[src/rtl/mem_access_unit_pkg.sv]
// mem_access_unit_pkg: shared definitions for the MEM-stage access unit.
//   - funct3 encodings for loads/stores
//   - access FSM state enum
//   - latched request record
//   - NOP_INSTRUCTION used by the pipeline registers on flush/reset
package mem_access_unit_pkg;

    localparam int DATA_W = 32;

    localparam logic [2:0] F3_B  = 3'd0;  // LB / SB
    localparam logic [2:0] F3_H  = 3'd1;  // LH / SH
    localparam logic [2:0] F3_W  = 3'd2;  // LW / SW
    localparam logic [2:0] F3_BU = 3'd4;  // LBU
    localparam logic [2:0] F3_HU = 3'd5;  // LHU

    localparam logic [DATA_W-1:0] NOP_INSTRUCTION = 32'h0000_0013;

    typedef enum logic [1:0] {
        IDLE = 2'd0,
        REQ  = 2'd1,
        WAIT = 2'd2,
        DONE = 2'd3
    } mau_state_e;

    // Everything captured on IDLE->REQ; held stable until the next access.
    typedef struct packed {
        logic              write;
        logic [DATA_W-1:0] addr;
        logic [DATA_W-1:0] wdata;
        logic [3:0]        byte_enable;
        logic [2:0]        funct3;
        logic [1:0]        offset;
    } mem_req_t;

endpackage

[src/rtl/mem_access_unit_extender.sv]
// load_data_extender: combinational load-result formatter.
//   rdata    in  DATA_W  raw word returned by the data RAM
//   offset   in  2       byte offset of the access within the word
//   funct3   in  3       access size / signedness
//   ext_data out DATA_W  selected byte/half, sign- or zero-extended
module load_data_extender
    import mem_access_unit_pkg::*;
(
    input  logic [DATA_W-1:0] rdata,
    input  logic [1:0]        offset,
    input  logic [2:0]        funct3,
    output logic [DATA_W-1:0] ext_data
);

    logic [7:0]  sel_byte;
    logic [15:0] sel_half;

    always_comb begin
        sel_byte = rdata[7:0];
        case (offset)
            2'd0: sel_byte = rdata[7:0];
            2'd1: sel_byte = rdata[15:8];
            2'd2: sel_byte = rdata[23:16];
            2'd3: sel_byte = rdata[31:24];
            default: sel_byte = rdata[7:0];
        endcase
        // Halfwords are always aligned, so offset[1] alone picks the half.
        sel_half = offset[1] ? rdata[31:16] : rdata[15:0];

        case (funct3)
            F3_B:    ext_data = {{24{sel_byte[7]}}, sel_byte};
            F3_H:    ext_data = {{16{sel_half[15]}}, sel_half};
            F3_BU:   ext_data = {24'd0, sel_byte};
            F3_HU:   ext_data = {16'd0, sel_half};
            default: ext_data = rdata;
        endcase
    end

endmodule

[src/rtl/mem_access_unit.sv]
// mem_access_unit: MEM-stage data-memory access unit.
//   MEM_memory_read/write, MEM_funct3, MEM_alu_result, MEM_read_data2
//                      in   memory-control fields from EX/MEM
//   pipeline_hold      in   another stage holds the MEM instruction
//   mem_stall          out  combinational stall while an access is in flight
//   mem_access_fault   out  combinational misaligned/illegal flag
//   MEM_load_data      out  registered extended load result
//   dmem_req_*/dmem_write/dmem_addr/dmem_wdata/dmem_byte_enable
//                      out  registered request channel to the data RAM
//   dmem_resp_valid/dmem_resp_rdata
//                      in   load response channel
module mem_access_unit
    import mem_access_unit_pkg::*;
#(
    parameter int XLEN = 32
) (
    input  logic            clk,
    input  logic            reset,
    input  logic            MEM_memory_read,
    input  logic            MEM_memory_write,
    input  logic [2:0]      MEM_funct3,
    input  logic [XLEN-1:0] MEM_alu_result,
    input  logic [XLEN-1:0] MEM_read_data2,
    input  logic            pipeline_hold,
    output logic            mem_stall,
    output logic            mem_access_fault,
    output logic [XLEN-1:0] MEM_load_data,
    output logic            dmem_req_valid,
    input  logic            dmem_req_ready,
    output logic            dmem_write,
    output logic [XLEN-1:0] dmem_addr,
    output logic [XLEN-1:0] dmem_wdata,
    output logic [3:0]      dmem_byte_enable,
    input  logic            dmem_resp_valid,
    input  logic [XLEN-1:0] dmem_resp_rdata
);

    mau_state_e      state_q, state_d;
    mem_req_t        req_q, req_d;
    logic            req_valid_q, req_valid_d;
    logic [XLEN-1:0] load_data_q, load_data_d;

    logic            req_present;
    logic            size_bad;
    logic [XLEN-1:0] st_wdata;
    logic [3:0]      st_be;
    logic [XLEN-1:0] ext_data;

    // ---------------- fault detection ----------------
    assign req_present = MEM_memory_read | MEM_memory_write;

    always_comb begin
        size_bad = 1'b0;
        case (MEM_funct3)
            F3_B, F3_BU: size_bad = 1'b0;
            F3_H, F3_HU: size_bad = MEM_alu_result[0];
            F3_W:        size_bad = |MEM_alu_result[1:0];
            default:     size_bad = 1'b1;
        endcase
    end

    assign mem_access_fault = req_present &
                              ((MEM_memory_read & MEM_memory_write) | size_bad);

    // ---------------- store lane alignment ----------------
    always_comb begin
        st_wdata = MEM_read_data2;
        st_be    = 4'b1111;
        if (MEM_memory_write) begin
            case (MEM_funct3)
                F3_B, F3_BU: begin
                    st_wdata = {4{MEM_read_data2[7:0]}};
                    st_be    = 4'b0001 << MEM_alu_result[1:0];
                end
                F3_H, F3_HU: begin
                    st_wdata = {2{MEM_read_data2[15:0]}};
                    st_be    = 4'b0011 << MEM_alu_result[1:0];
                end
                default: ;
            endcase
        end
    end

    // ---------------- load extension ----------------
    load_data_extender u_ext (
        .rdata    (dmem_resp_rdata),
        .offset   (req_q.offset),
        .funct3   (req_q.funct3),
        .ext_data (ext_data)
    );

    // ---------------- access FSM ----------------
    always_comb begin
        state_d     = state_q;
        req_d       = req_q;
        req_valid_d = req_valid_q;
        load_data_d = load_data_q;
        mem_stall   = 1'b0;
        case (state_q)
            IDLE: begin
                // Responses arriving here are stale (e.g. after a reset
                // mid-access) and are deliberately not looked at.
                if (req_present && !mem_access_fault) begin
                    mem_stall         = 1'b1;
                    req_d.write       = MEM_memory_write;
                    req_d.addr        = {MEM_alu_result[XLEN-1:2], 2'b00};
                    req_d.wdata       = st_wdata;
                    req_d.byte_enable = st_be;
                    req_d.funct3      = MEM_funct3;
                    req_d.offset      = MEM_alu_result[1:0];
                    req_valid_d       = 1'b1;
                    state_d           = REQ;
                end
            end
            REQ: begin
                mem_stall = 1'b1;
                if (dmem_req_ready) begin
                    req_valid_d = 1'b0;
                    state_d     = req_q.write ? DONE : WAIT;
                end
            end
            WAIT: begin
                mem_stall = 1'b1;
                if (dmem_resp_valid) begin
                    load_data_d = ext_data;
                    state_d     = DONE;
                end
            end
            DONE: begin
                // Stay parked while held so the same instruction, still
                // sitting in EX/MEM, is not issued a second time.
                if (!pipeline_hold) state_d = IDLE;
            end
            default: state_d = IDLE;
        endcase
    end

    always_ff @(posedge clk or posedge reset) begin
        if (reset) begin
            state_q     <= IDLE;
            req_q       <= '0;
            req_valid_q <= 1'b0;
            load_data_q <= '0;
        end else begin
            state_q     <= state_d;
            req_q       <= req_d;
            req_valid_q <= req_valid_d;
            load_data_q <= load_data_d;
        end
    end

    assign dmem_req_valid   = req_valid_q;
    assign dmem_write       = req_q.write;
    assign dmem_addr        = req_q.addr;
    assign dmem_wdata       = req_q.wdata;
    assign dmem_byte_enable = req_q.byte_enable;
    assign MEM_load_data    = load_data_q;

endmodule

[config.mk]
export PLATFORM = asap7
export DESIGN_NAME = mem_access_unit
export DESIGN_NICKNAME = d
export VERILOG_FILES = /design/src/rtl/mem_access_unit_pkg.sv /design/src/rtl/mem_access_unit_extender.sv /design/src/rtl/mem_access_unit.sv
export SDC_FILE = /design/constraint.sdc
export NUM_CORES = 1
export LEC_CHECK = 0
export BUFFER_PORTS_ARGS = -buffer_cell BUFx2_ASAP7_75t_R
export CAP_MARGIN = 20
export CORE_MARGIN = 1.2
export CORE_UTILIZATION = 48
export CORNER = WC
export DETAILED_ROUTE_END_ITERATION = 7
export PLACE_DENSITY = 0.89
export SLEW_MARGIN = 10
export SYNTH_ARGS = -nofsm -noshare
export SYNTH_HDL_FRONTEND = slang
export SYNTH_SLANG_ARGS = --single-unit
[constraint.sdc]
# times in ps, capacitances in fF
create_clock -name clk -period 710 [get_ports clk]
set_clock_uncertainty 15 [all_clocks]
set_input_delay 177.5 -clock clk [delete_from_list [all_inputs] [get_ports clk]]
set_output_delay 177.5 -clock clk [all_outputs]
set_load 5 [all_outputs]
After elaboration in Yosys (flattened, before gate mapping) --
Index checks and enable logic that the tools add are counted.
Storage, ports and cells: memories 0, output and inout port bits 104, register bits 107, bits in read-only memories 0, bits in latches 0, logic and storage cells 66, input port bits 106, memory bits (writable) 0
Operators by class: divide/modulo/power cells 0, multiply operators 0, bitwise gates (word level) 4, equality and inequality tests 17, shift-type cells 2, order comparisons 0, reductions and logical operators 15, mux-type cells 19, add/subtract/negate cells 0
Operators with widths (count):
- 32-bit one-hot mux with 4 select lines | 1
- 32-bit one-hot mux with 2 select lines | 1
- 32-bit two-way mux | 1
- 8-bit one-hot mux with 4 select lines | 1
- 16-bit two-way mux | 1
- 3-bit == test, second input constant | 4
- 2-bit == test, second input constant | 4
- 2-bit two-way mux | 4
- 2-bit != test, second input constant | 4
- 2-bit one-hot mux with 4 select lines | 1
- 4-bit one-hot mux with 2 select lines | 1
- 2-bit OR reduction | 4
- 3-bit by 1-bit == test with 1-bit output, second input constant | 2
- 3-bit logical NOT | 2
- 2-bit by 1-bit == test with 1-bit output, second input constant | 2
- 2-bit logical NOT | 2
- 1-bit two-way mux | 4
- 4-bit two-way mux | 1
- 1-bit one-hot mux with 2 select lines | 2
- 2-bit AND reduction | 2
- 4-bit AND reduction | 1
- 1-bit by 2-bit left shift with 4-bit output, first input constant | 1
- 2-bit by 2-bit left shift with 4-bit output, first input constant | 1
- 3-bit by 2-bit == test with 1-bit output, second input constant | 1
- 7 further kinds | 9

Depth between registers and ports, before layout --
Gate-level depths: netlist of the first run.
depth in word-level cells 9, mapped depth 8, gate-level depth less buffers 5

By module --
From an unflattened synthesis of the first run, not the netlist that was laid out.
Unflattened totals: cells, all modules 710, area total of the unflattened synthesis 92.306 um2
By module, submodules not included:
- mem_access_unit | cells each 617, area each 82.231 um2, seq. area each 40.562 um2, times used 1
- load_data_extender | cells each 93, area each 10.075 um2, seq. area each 0.000 um2, times used 1

Worst setup path before layout of the first run --
Ideal clock, no wire load.
path kind input-to-output, start point input MEM_funct3[1], end point output mem_access_fault, stages 6, slack 98.0 ps, buffers on the path 2, data required time 517.5 ps, arrival 419.5 ps, path through OA31x2 > OAI22x1 > BUFx2 > BUFx2 > AO21x1 > OAI21x1
Between the ends: word-level cells in the longest chain between the ends 5, elaborated cells on any way between the ends 10, classes of those cells 4 x eq/ne; 1 x mux; 2 x bitwise; 3 x reduce/logical
RTL lines:
- from (decl) | line mem_access_unit.sv:21 | input logic [2:0] MEM_funct3,
- 3-bit by 1-bit == test with 1-bit output (tied with other cells) | line mem_access_unit.sv:54 | case (MEM_funct3)
- 2-bit OR reduction | line mem_access_unit.sv:54
- 1-bit one-hot mux with 3 select lines * | line mem_access_unit.sv:54
- 1-bit OR * | line mem_access_unit.sv:63 | ((MEM_memory_read & MEM_memory_write) | size_bad);
- 1-bit bitwise AND * | line mem_access_unit.sv:62 | assign mem_access_fault = req_present &
- to (decl) | line mem_access_unit.sv:26 | output logic mem_access_fault,
Mark *: on every way between the ends. The rest lies on a longest branch, timed or not.

Worst setup path after layout of the first run --
start point input MEM_funct3[0], end point output mem_stall
Between the ends: word-level cells in the longest chain between the ends 9, elaborated cells on any way between the ends 14, classes of those cells 4 x eq/ne; 3 x mux; 2 x bitwise; 5 x reduce/logical
RTL lines:
- 3-bit by 1-bit == test with 1-bit output (tied with other cells) | line mem_access_unit.sv:54
- 2-bit OR reduction | line mem_access_unit.sv:54
- 1-bit one-hot mux with 3 select lines * | line mem_access_unit.sv:54
- 1-bit OR * | line mem_access_unit.sv:63
- 1-bit bitwise AND * | line mem_access_unit.sv:62
- 1-bit logical NOT * | line mem_access_unit.sv:103 | if (req_present && !mem_access_fault) begin
- 1-bit logical AND * | line mem_access_unit.sv:103
- 1-bit two-way mux * | line mem_access_unit.sv:103
- 1-bit one-hot mux with 2 select lines * | line mem_access_unit.sv:99 | case (state_q)
- to (decl) | line mem_access_unit.sv:25 | output logic mem_stall,
Marks and branches as above.

==> metrics, run 1 <==
antenna cells=0; Mapped Area=88.1 um^2; adder-cell share of the synthesized area=0%; main combinational cell family by area after synthesis=compound AO/OA/AOI/OAI gates; WP buf/inv=2; Die Ht=15.9 um; CP Capture Type=primary output; Die ar.=254 um^2; area of the multi-input gates=~34 um^2; I/O pin count=210; Crit Path Max Fanout=13; Final Cell Area=105 um^2; final setup fails=0; Synth Warn #=1; setup tns final=0 ps; Final #Nets=1,001; Max VDD drop=between 2 and 2.5 mV; H-tree depth=3; Crit Path Class=input port to primary output; crit path DAT=between 400 and 500 ps; final hold vios=0; Initial Utilization=49.3%; root buffer cell=BUFx4; Longest Clk Path Bufs=2; largest stage delay on the critical path=60 ps; Pwr Total=845 uW; post-CTS setup buffer count=0; drt total wl=2.06 mm; CTS resizes=0; Slew Limit Headroom=23.8%; Die X=15.9 um; post-synthesis xor/xnor area fraction=0.199%; post-synthesis sequential area ratio=46.1%; wl on M2=683 um; hpwl dp=between 1.5 and 2 mm; vias per inst=6.83; area of the core=179 um^2; Gate Count Post-Synth=667; Cell Area, Placed=~100 um^2; ys flop type=DFFASRHQNx1; Seq cells post-synth=~110; FFs w/ async S/R, synth=100%; # hold bufs at CTS=0; CP Cell Sequence=BUFx2 -> OA31x2 -> OAI22x1 -> AO21x1 -> OA21x2 -> BUFx2; simple-gate area share of the yosys netlist=10.4%; FP Rows=49; Inserted Clock Buffers=9; DRC viols=0; Worst Setup Start Kind=input port; Antenna Violating Nets Remaining=0; max frequency=1590 MHz; Non-Filler Instances=998; wire length per cell=2.07 um; Pwr Density=8050 nW/um^2; fin crit period=628 ps; Top cell by count, worst path=BUFx2; Clock Latency Late Sink=between 90 and 100 ps; leak pwr=0.941 uW; CP required=518 ps; most frequent cells in the layout=BUFx2 (214), INVx1 (115), DFFASRHQNx1 (107), TIEHIx1 (107), AO21x1 (84); Overall Global Routing Usage=9.76%; Synth cell types=30; pin count of the biggest net entering global routing=48; M4 wire length=368 um; wire length on M3=890 um; # placed instances=982; initial DRC count=152; final core utilization=58.8%; worst hold-check path type=flop to flop; status=finished, final reports clean; synthesis-to-layout area growth=19.2%; Port Buffers=207; post-synthesis compound-gate area fraction=27.9%; grt total ovfl=0; syn avg cell area=0.132 um^2; gpl congestion=0.596; unrepaired setup endpoints after global routing=false; vias in the first global route=6,051; Slew @ Worst Pin=roughly 240 ps; CTS tree=done; Clock Sinks=107; vias after detailed routing=6,813; Clock transition at path regs=44 ps; commonest non-fill, non-tap cell in the layout=BUFx2; fin crit share=88.5%; Max Slew Vio Count=0; MaxCap Viol Count=0; Critical-path top delay cell=OA31x2; drt first pass iters=4; first-pass GRT wire length=3.12 mm; register area=40.6 um^2; fillcell total=960; Top delay family on crit path=compound AO/OA/AOI/OAI gates; layout cell share with drive strength beyond 1=between 40% and 50%
cell usage after synthesis, types with 2 or more instances:
library cell	n	share of area, %
OA211x2	27	3.6
NAND2x1	29	2.9
INVx1	117	5.8
OA21x2	64	7.4
BUFx6f	3	0.50
INVx2	2	0.13
OA31x2	2	0.50
AND2x2	29	2.9
AND3x1	14	1.4
BUFx2	94	7.8
AO21x1	84	8.3
OAI21x1	2	0.26
BUFx3	7	0.70
OA22x2	5	0.83
OR3x1	16	1.6
AOI21x1	8	1.1
DFFASRHQNx1	107	46
AO22x1	5	0.75
OR2x2	13	1.3
AOI22x1	29	4.8
routing by layer:
| layer | vias to the layer above | GRT usage (%) | part of all wire (%) |
|---|---|---|---|
| M2 | 3625 | 22.1 | 33 |
| M7 | - | 0 | 0 |
| M6 | 0 | 0 | 0 |
| M4 | 121 | 5.23 | 18 |
| M1 | 2452 | - | - |
| M5 | 2 | 3.65 | 5.7 |
| M3 | 613 | 17.4 | 43 |
flip-flops by register name, indices dropped and copies added (netlist names):
signal,count
MEM_load_data,32
dmem_addr,30
dmem_byte_enable,4
dmem_req_valid,1
dmem_wdata,32
dmem_write,1
req_q,5
state_q,2
power by group:
| part | internal (uW) | total (uW) | switching, uW |
|---|---|---|---|
| clock | 23.5 | 72.6 | 49.1 |
| sequential | 250 | 288 | 38.4 |
| combinational | 199 | 484 | 285 |
cells by family after synthesis:
family | after synthesis
and+or+nand+nor | 104
buffers and inverters | 225
xor gates and xnor gates | 1
AOI/OAI and AO/OA | 228
other | 2
DFF | 107
per-stage QoR:
step	worst slack [ps]	hold slack [ps]
floorplan	14.0	65.0
global placement	85.9	67.9
detailed placement	84.3	68.2
CTS	84.2	67.3
global route	75.0	68.5
finish	81.8	66.4
worst paths after layout:
kind	cells after the start	slack [ps]	end	from
min reg2reg	1	66	MEM_load_data[16]$_DFFE_PP0P_	MEM_load_data[16]$_DFFE_PP0P_
max	6	82	mem_stall	MEM_funct3[0]
max reg2reg	5	208	MEM_load_data[31]$_DFFE_PP0P_	req_q[1]$_DFFE_PP0P_
max in group asynchronous	3	418	dmem_wdata[16]$_DFFE_PP0P_	reset
min in group asynchronous	2	89	MEM_load_data[12]$_DFFE_PP0P_	reset
min	1	66	MEM_load_data[16]$_DFFE_PP0P_	MEM_load_data[16]$_DFFE_PP0P_
cell type report:
cell class | count | share of cell area, %
clock buffers | 10 | 0.944
clock inverters | 6 | 0.764
inverters | 119 | 5.04
multi-input cells | 333 | 32.3
flip-flops and latches | 107 | 38.6
well taps | 98 | 2.72
tie cells | 109 | 4.54
repair buffers | 216 | 15.1
Note: power is estimated with default switching activity, not from simulation.
==> inputs of run 2 (changes only) <==
Settings changed: CORE_MARGIN 1.2 to default, RECOVER_POWER from default to 25, SLEW_MARGIN 10 to default.
==> run 2 against run 1 <==
Effect of this change:
- setup slack improved by 10 ps
- hold slack about the same
- clock power increased by 7.7%
- count of clock-buffer cells in the layout increased by 2
- maximum frequency increased by 1.6%
- total power increased by 0.65%
- die area decreased by 5.0%
- the run now ends with max-slew violations unresolved
- non-clock buffer count increased by 1
- first-iteration DRC count increased by 45%
- core utilization about the same
- largest cell class unchanged
- register-to-register slack improved by 2 ps
==> metrics, run 2 (synthesis results as in run 1) <==
Overall Global Routing Usage=10.1%; WP depth=3; I/O pin count=210; vias per inst=6.71; Non-Filler Instances=999; vias after detailed routing=6,702; worst reg2reg path depth=5; Worst Setup Start Kind=input port; fillcell total=approximately 970; grt total ovfl=0; fin crit period=618 ps; CP Capture Type=asynchronous set/reset pin; CP Cell Sequence=BUFx2 -> INVx1 -> BUFx2; root buffer cell=BUFx4; gpl congestion=0.600; # placed instances=about 1,000; status=complete, but fails checks; most frequent cells in the layout=BUFx2 (215), INVx1 (116), DFFASRHQNx1 (107), TIEHIx1 (107), AO21x1 (84); largest stage delay on the critical path=269 ps; hpwl dp=1.54 mm; wire length per cell=2.02 um; CP required=820 ps; Slew @ Worst Pin=670 ps; Die ar.=242 um^2; Inserted Clock Buffers=9; post-CTS setup buffer count=0; CTS tree=done; Clock transition at path regs=44 ps; commonest non-fill, non-tap cell in the layout=BUFx2; Crit Path Class=input port to asynchronous set/reset pin; Longest Clk Path Bufs=2; reg-to-reg endpoint=MEM_load_data[29]$_DFFE_PP0P_; crit path DAT=between 700 and 800 ps; Worst R2R Setup Slack=210 ps; leak pwr=0.947 uW; Hold WS=66.4 ps; CTS resizes=0; Clock Latency Late Sink=between 90 and 100 ps; Antenna Violating Nets Remaining=0; first-pass GRT wire length=3.18 mm; # hold bufs at CTS=0; unrepaired setup endpoints after global routing=false; antenna cells=0; fin crit share=87.1%; Final #Nets=1,002; DRC viols=0; Critical-path top delay cell=INVx1; wl on M2=roughly 680 um; wire length on M3=923 um; Max VDD drop=1.92 mV; max frequency=1620 MHz; Worst setup startpoint=reset; Initial Utilization=49.3%; Port Buffers=207; Critical Path Sink=state_q[0]$_DFFE_PP0P_; Pwr Density=8100 nW/um^2; final hold vios=0; FP Rows=just under 50; Max Slew Vio Count=51; Hold Startpoint=MEM_load_data[18]$_DFFE_PP0P_; Top cell by count, worst path=BUFx2; setup tns final=0 ps; WP buf/inv=3; H-tree depth=3; Clock Sinks=107; final setup fails=0; synthesis-to-layout area growth=19.3%; M4 wire length=301 um; drt first pass iters=4; Die X=15.5 um; vias in the first global route=6,284; Slew Limit Headroom=-109%; Crit Path Max Fanout=50; MaxCap Viol Count=0; Top delay family on crit path=buffers and inverters; initial DRC count=220; pin count of the biggest net entering global routing=53; drt total wl=2.01 mm; layout cell share with drive strength beyond 1=42.1%; Die Ht=between 15 and 20 um; worst hold-check path type=flop to flop; area of the core=179 um^2; failing checks=max-slew violations; Worst R2R Start=req_q[1]$_DFFE_PP0P_
-- run 2: layout make-up --
cell class	count	area [um^2]	share of cell area, %
clock buffers	12	1.40	1.33
clock inverters	4	0.379	0.361
inverters	119	5.25	5.00
multi-input cells	333	33.9	32.3
flip-flops and latches	107	40.6	38.6
well taps	98	2.86	2.72
tie cells	109	4.77	4.54
repair buffers	217	15.9	15.2
-- run 2: where the power goes --
group	switching, uW	total [uW]	leakage, uW	internal, uW
Sequential	38.5	289	0.273	250
Clock	47.2	78.2	0.0306	31.0
Combinational	283	484	0.643	200
Total	369	851	0.947	481
-- run 2: worst min path at each step --
| stage | slack (ps) | depth (start not counted) | to |
|---|---|---|---|
| 2_1_floorplan | 65 | 1 | dmem_req_valid$_DFFE_PP0P_ |
| 5_1_grt | 70 | 1 | MEM_load_data[20]$_DFFE_PP0P_ |
| 3_5_place_dp | 68 | 1 | MEM_load_data[18]$_DFFE_PP0P_ |
| 6_report | 66 | 1 | MEM_load_data[18]$_DFFE_PP0P_ |
| 4_1_cts | 67 | 1 | MEM_load_data[18]$_DFFE_PP0P_ |
| 3_3_place_gp | 68 | 1 | MEM_load_data[7]$_DFFE_PP0P_ |
-- run 2: metal layers --
metal	vias to the layer above	share of wire, %	GRT usage [%]
M1	2455	-	-
M2	3531	34	23.5
M3	602	46	18.9
M4	114	15	3.83
M5	0	5.2	3.90
M6	0	0	0
M7	-	0	0
-- run 2: per-stage QoR --
step / utilization [%] / cell area [um^2] / setup slack, ps / total power (uW)
floorplan: - / 92.7 / 14.0 / 716
global placement: 57.9 / 103 / 68.6 / 773
detailed placement: 57.9 / 103 / 63.1 / 778
CTS: 58.9 / 105 / 94.7 / 853
global route: 58.8 / 105 / 55.9 / 881
finish: 58.8 / 105 / 91.8 / 851
==> inputs of run 3 (changes only) <==
Settings changed: CELL_PAD_IN_SITES_DETAIL_PLACEMENT from default to 0, CELL_PAD_IN_SITES_GLOBAL_PLACEMENT from default to 1, CORE_UTILIZATION 48 to 37.
==> run 3 against run 2 <==
Effect of this change:
- the flow now finishes without violations
- wire length rose by 4.8%
- maximum frequency fell by 0.20%
- critical path depth rose by 3
- total power barely moved
- count of clock-buffer cells in the layout fell by 2
- sequential power barely moved
- sequential share of layout area fell by 0.16 points
- clock power rose by 2%
- setup slack got worse by 1.3 ps
- critical path type is now input port to primary output
- largest cell class unchanged
==> metrics, run 3 (synthesis results as in run 1) <==
Slew @ Worst Pin=298 ps; Die X=17.4 um; root buffer cell=BUFx4; reg-to-reg endpoint=MEM_load_data[20]$_DFFE_PP0P_; Clock transition at path regs=between 40 and 50 ps; hold worst-path end=dmem_req_valid$_DFFE_PP0P_; CP required=518 ps; drt total wl=between 2 and 2.5 mm; Die ar.=304 um^2; Overall Global Routing Usage=8.46%; FP Rows=56; Top delay family on crit path=compound AO/OA/AOI/OAI gates; area of the multi-input gates=33.9 um^2; first-pass GRT wire length=around 3.3 mm; antenna cells=0; status=finished, final reports clean; wl on M2=783 um; WP buf/inv=2; gpl congestion=0.548; area of the core=about 230 um^2; clock network fraction of total power=9.3%; vias per inst=6.47; drt first pass iters=3; Port Buffers=around 210; global-route track usage on M3=~16%; Top Usage Layer GRT=M2; Crit Path Class=input port to primary output; fin crit share=~87%; wire length per cell=approximately 2.1 um; Longest Clk Path Bufs=2; fin worst setup slack=90.6 ps; Clock Latency Late Sink=roughly 100 ps; worst reg2reg path depth=5; grt M4 use=under 10%; Gate power share=approximately 57%; Critical-path top delay cell=OA31x2; setup tns final=0 ps; Worst R2R Setup Slack=210 ps; largest stage delay on the critical path=60 ps; Max VDD drop=2.65 mV; Slew Limit Headroom=around 6.8%; register area=40.6 um^2; wire length on M3=958 um; H-tree depth=3; Initial Utilization=37.8%; Worst Setup Start Kind=input port; Antenna Violating Nets Remaining=0; CP Capture Type=primary output; pin count of the biggest net entering global routing=64; worst hold-check path type=flop to flop; M2 Use GR=roughly a fifth; post-CTS setup buffer count=0; Pwr Total=851 uW; initial DRC count=181; final hold vios=0; vias after detailed routing=6,552; leak pwr=0.948 uW; CP Cell Sequence=BUFx2 -> OA31x2 -> OAI22x1 -> AO21x1 -> OA21x2 -> BUFx2; Pwr Density=8070 nW/um^2; I/O pin count=210; Worst R2R Start=req_q[1]$_DFFE_PP0P_; Final #Nets=around 1,000; Net Sw Frac=43.8%; Die Ht=17.4 um; Crit Path Max Fanout=13; Hold Startpoint=dmem_req_valid$_DFFE_PP0P_; M4 wire length=about 280 um; max frequency=1610 MHz; grt total ovfl=0; hold path depth=1; internal power=approximately 480 uW; MaxCap Viol Count=0; Clock Sinks=107; synthesis-to-layout area growth=19.8%; hpwl dp=1.62 mm; fillcell total=1,284; DRC viols=0; layout cell share with drive strength beyond 1=42.2%; # hold bufs at CTS=0; commonest non-fill, non-tap cell in the layout=BUFx2; vias in the first global route=6,176; CTS tree=done; final setup fails=0; Switch Pwr=373 uW; dpl ws=between 50 and 60 ps; fin crit period=around 620 ps; crit path DAT=427 ps; Max Slew Vio Count=0; most frequent cells in the layout=BUFx2 (215), INVx1 (115), DFFASRHQNx1 (107), TIEHIx1 (107), AO21x1 (84); Top cell by count, worst path=BUFx2; Inserted Clock Buffers=9; power share of the sequential group=33.9%; CTS resizes=0; unrepaired setup endpoints after global routing=false
[run 3: changes by cell type in the layout (fill, tap and decap cells not counted)]
cell | before | now
INVx5 | 1 | 3
BUFx10 | 2 | 1
BUFx5 | 2 | 1
INVx1 | 116 | 115
INVx3 | 1 | 0
INVx6 | 1 | 2
INVx8 | 0 | 1
[run 3: routing by layer]
metal / up-vias / part of all wire, %
M6: 0 / 0
M5: 0 / 4.2
M7: - / 0
M1: 2454 / -
M3: 429 / 45
M2: 3564 / 37
M4: 105 / 13
[run 3: worst register-to-register path: cells and delay by family (launching register included)]
kind               cells  stage delay, ps
and+or+nand+nor        1              34
AOI/OAI and AO/OA      4             233
DFF                    1             181
[run 3: final cells by class]
type | instances | share of cell area [%]
flip-flops and latches | 107 | 38.5
inverters | 119 | 5.02
repair buffers | 217 | 15.1
tie cells | 109 | 4.52
clock inverters | 6 | 0.650
multi-input cells | 333 | 32.1
well taps | 112 | 3.10
clock buffers | 10 | 1.06
[run 3: power by group through the flow]
stage                     sequential, uW  clock, uW  combinational, uW
after global placement               292          0                484
after detailed placement             294          0                487
after floorplan                      283          0                433
after global routing                 293       85.1                506
after CTS                            289       80.6                488
final                                288       79.4                483
[run 3: how the worst max path moves through the flow]
stage,endpoint,from,cells past startpoint
4_1_cts,mem_stall,MEM_funct3[0],6
3_5_place_dp,dmem_byte_enable[2]$_DFFE_PP0P_,MEM_funct3[0],8
2_1_floorplan,MEM_load_data[0]$_DFFE_PP0P_,reset,1
5_1_grt,mem_stall,MEM_funct3[0],6
3_3_place_gp,dmem_wdata[17]$_DFFE_PP0P_,MEM_funct3[0],8
6_report,mem_stall,MEM_funct3[0],6
[run 3: per-stage QoR]
stage | cells | hold WS (ps) | utilization (%) | cell area [um^2]
floorplan | 774 | 65.0 | - | 92.7
global placement | 997 | 68.3 | 44.6 | 104
detailed placement | 997 | 69.2 | 44.6 | 104
CTS | 1013 | 68.1 | 45.4 | 106
global route | 1013 | 70.7 | 45.3 | 105
finish | 1013 | 67.4 | 45.3 | 105
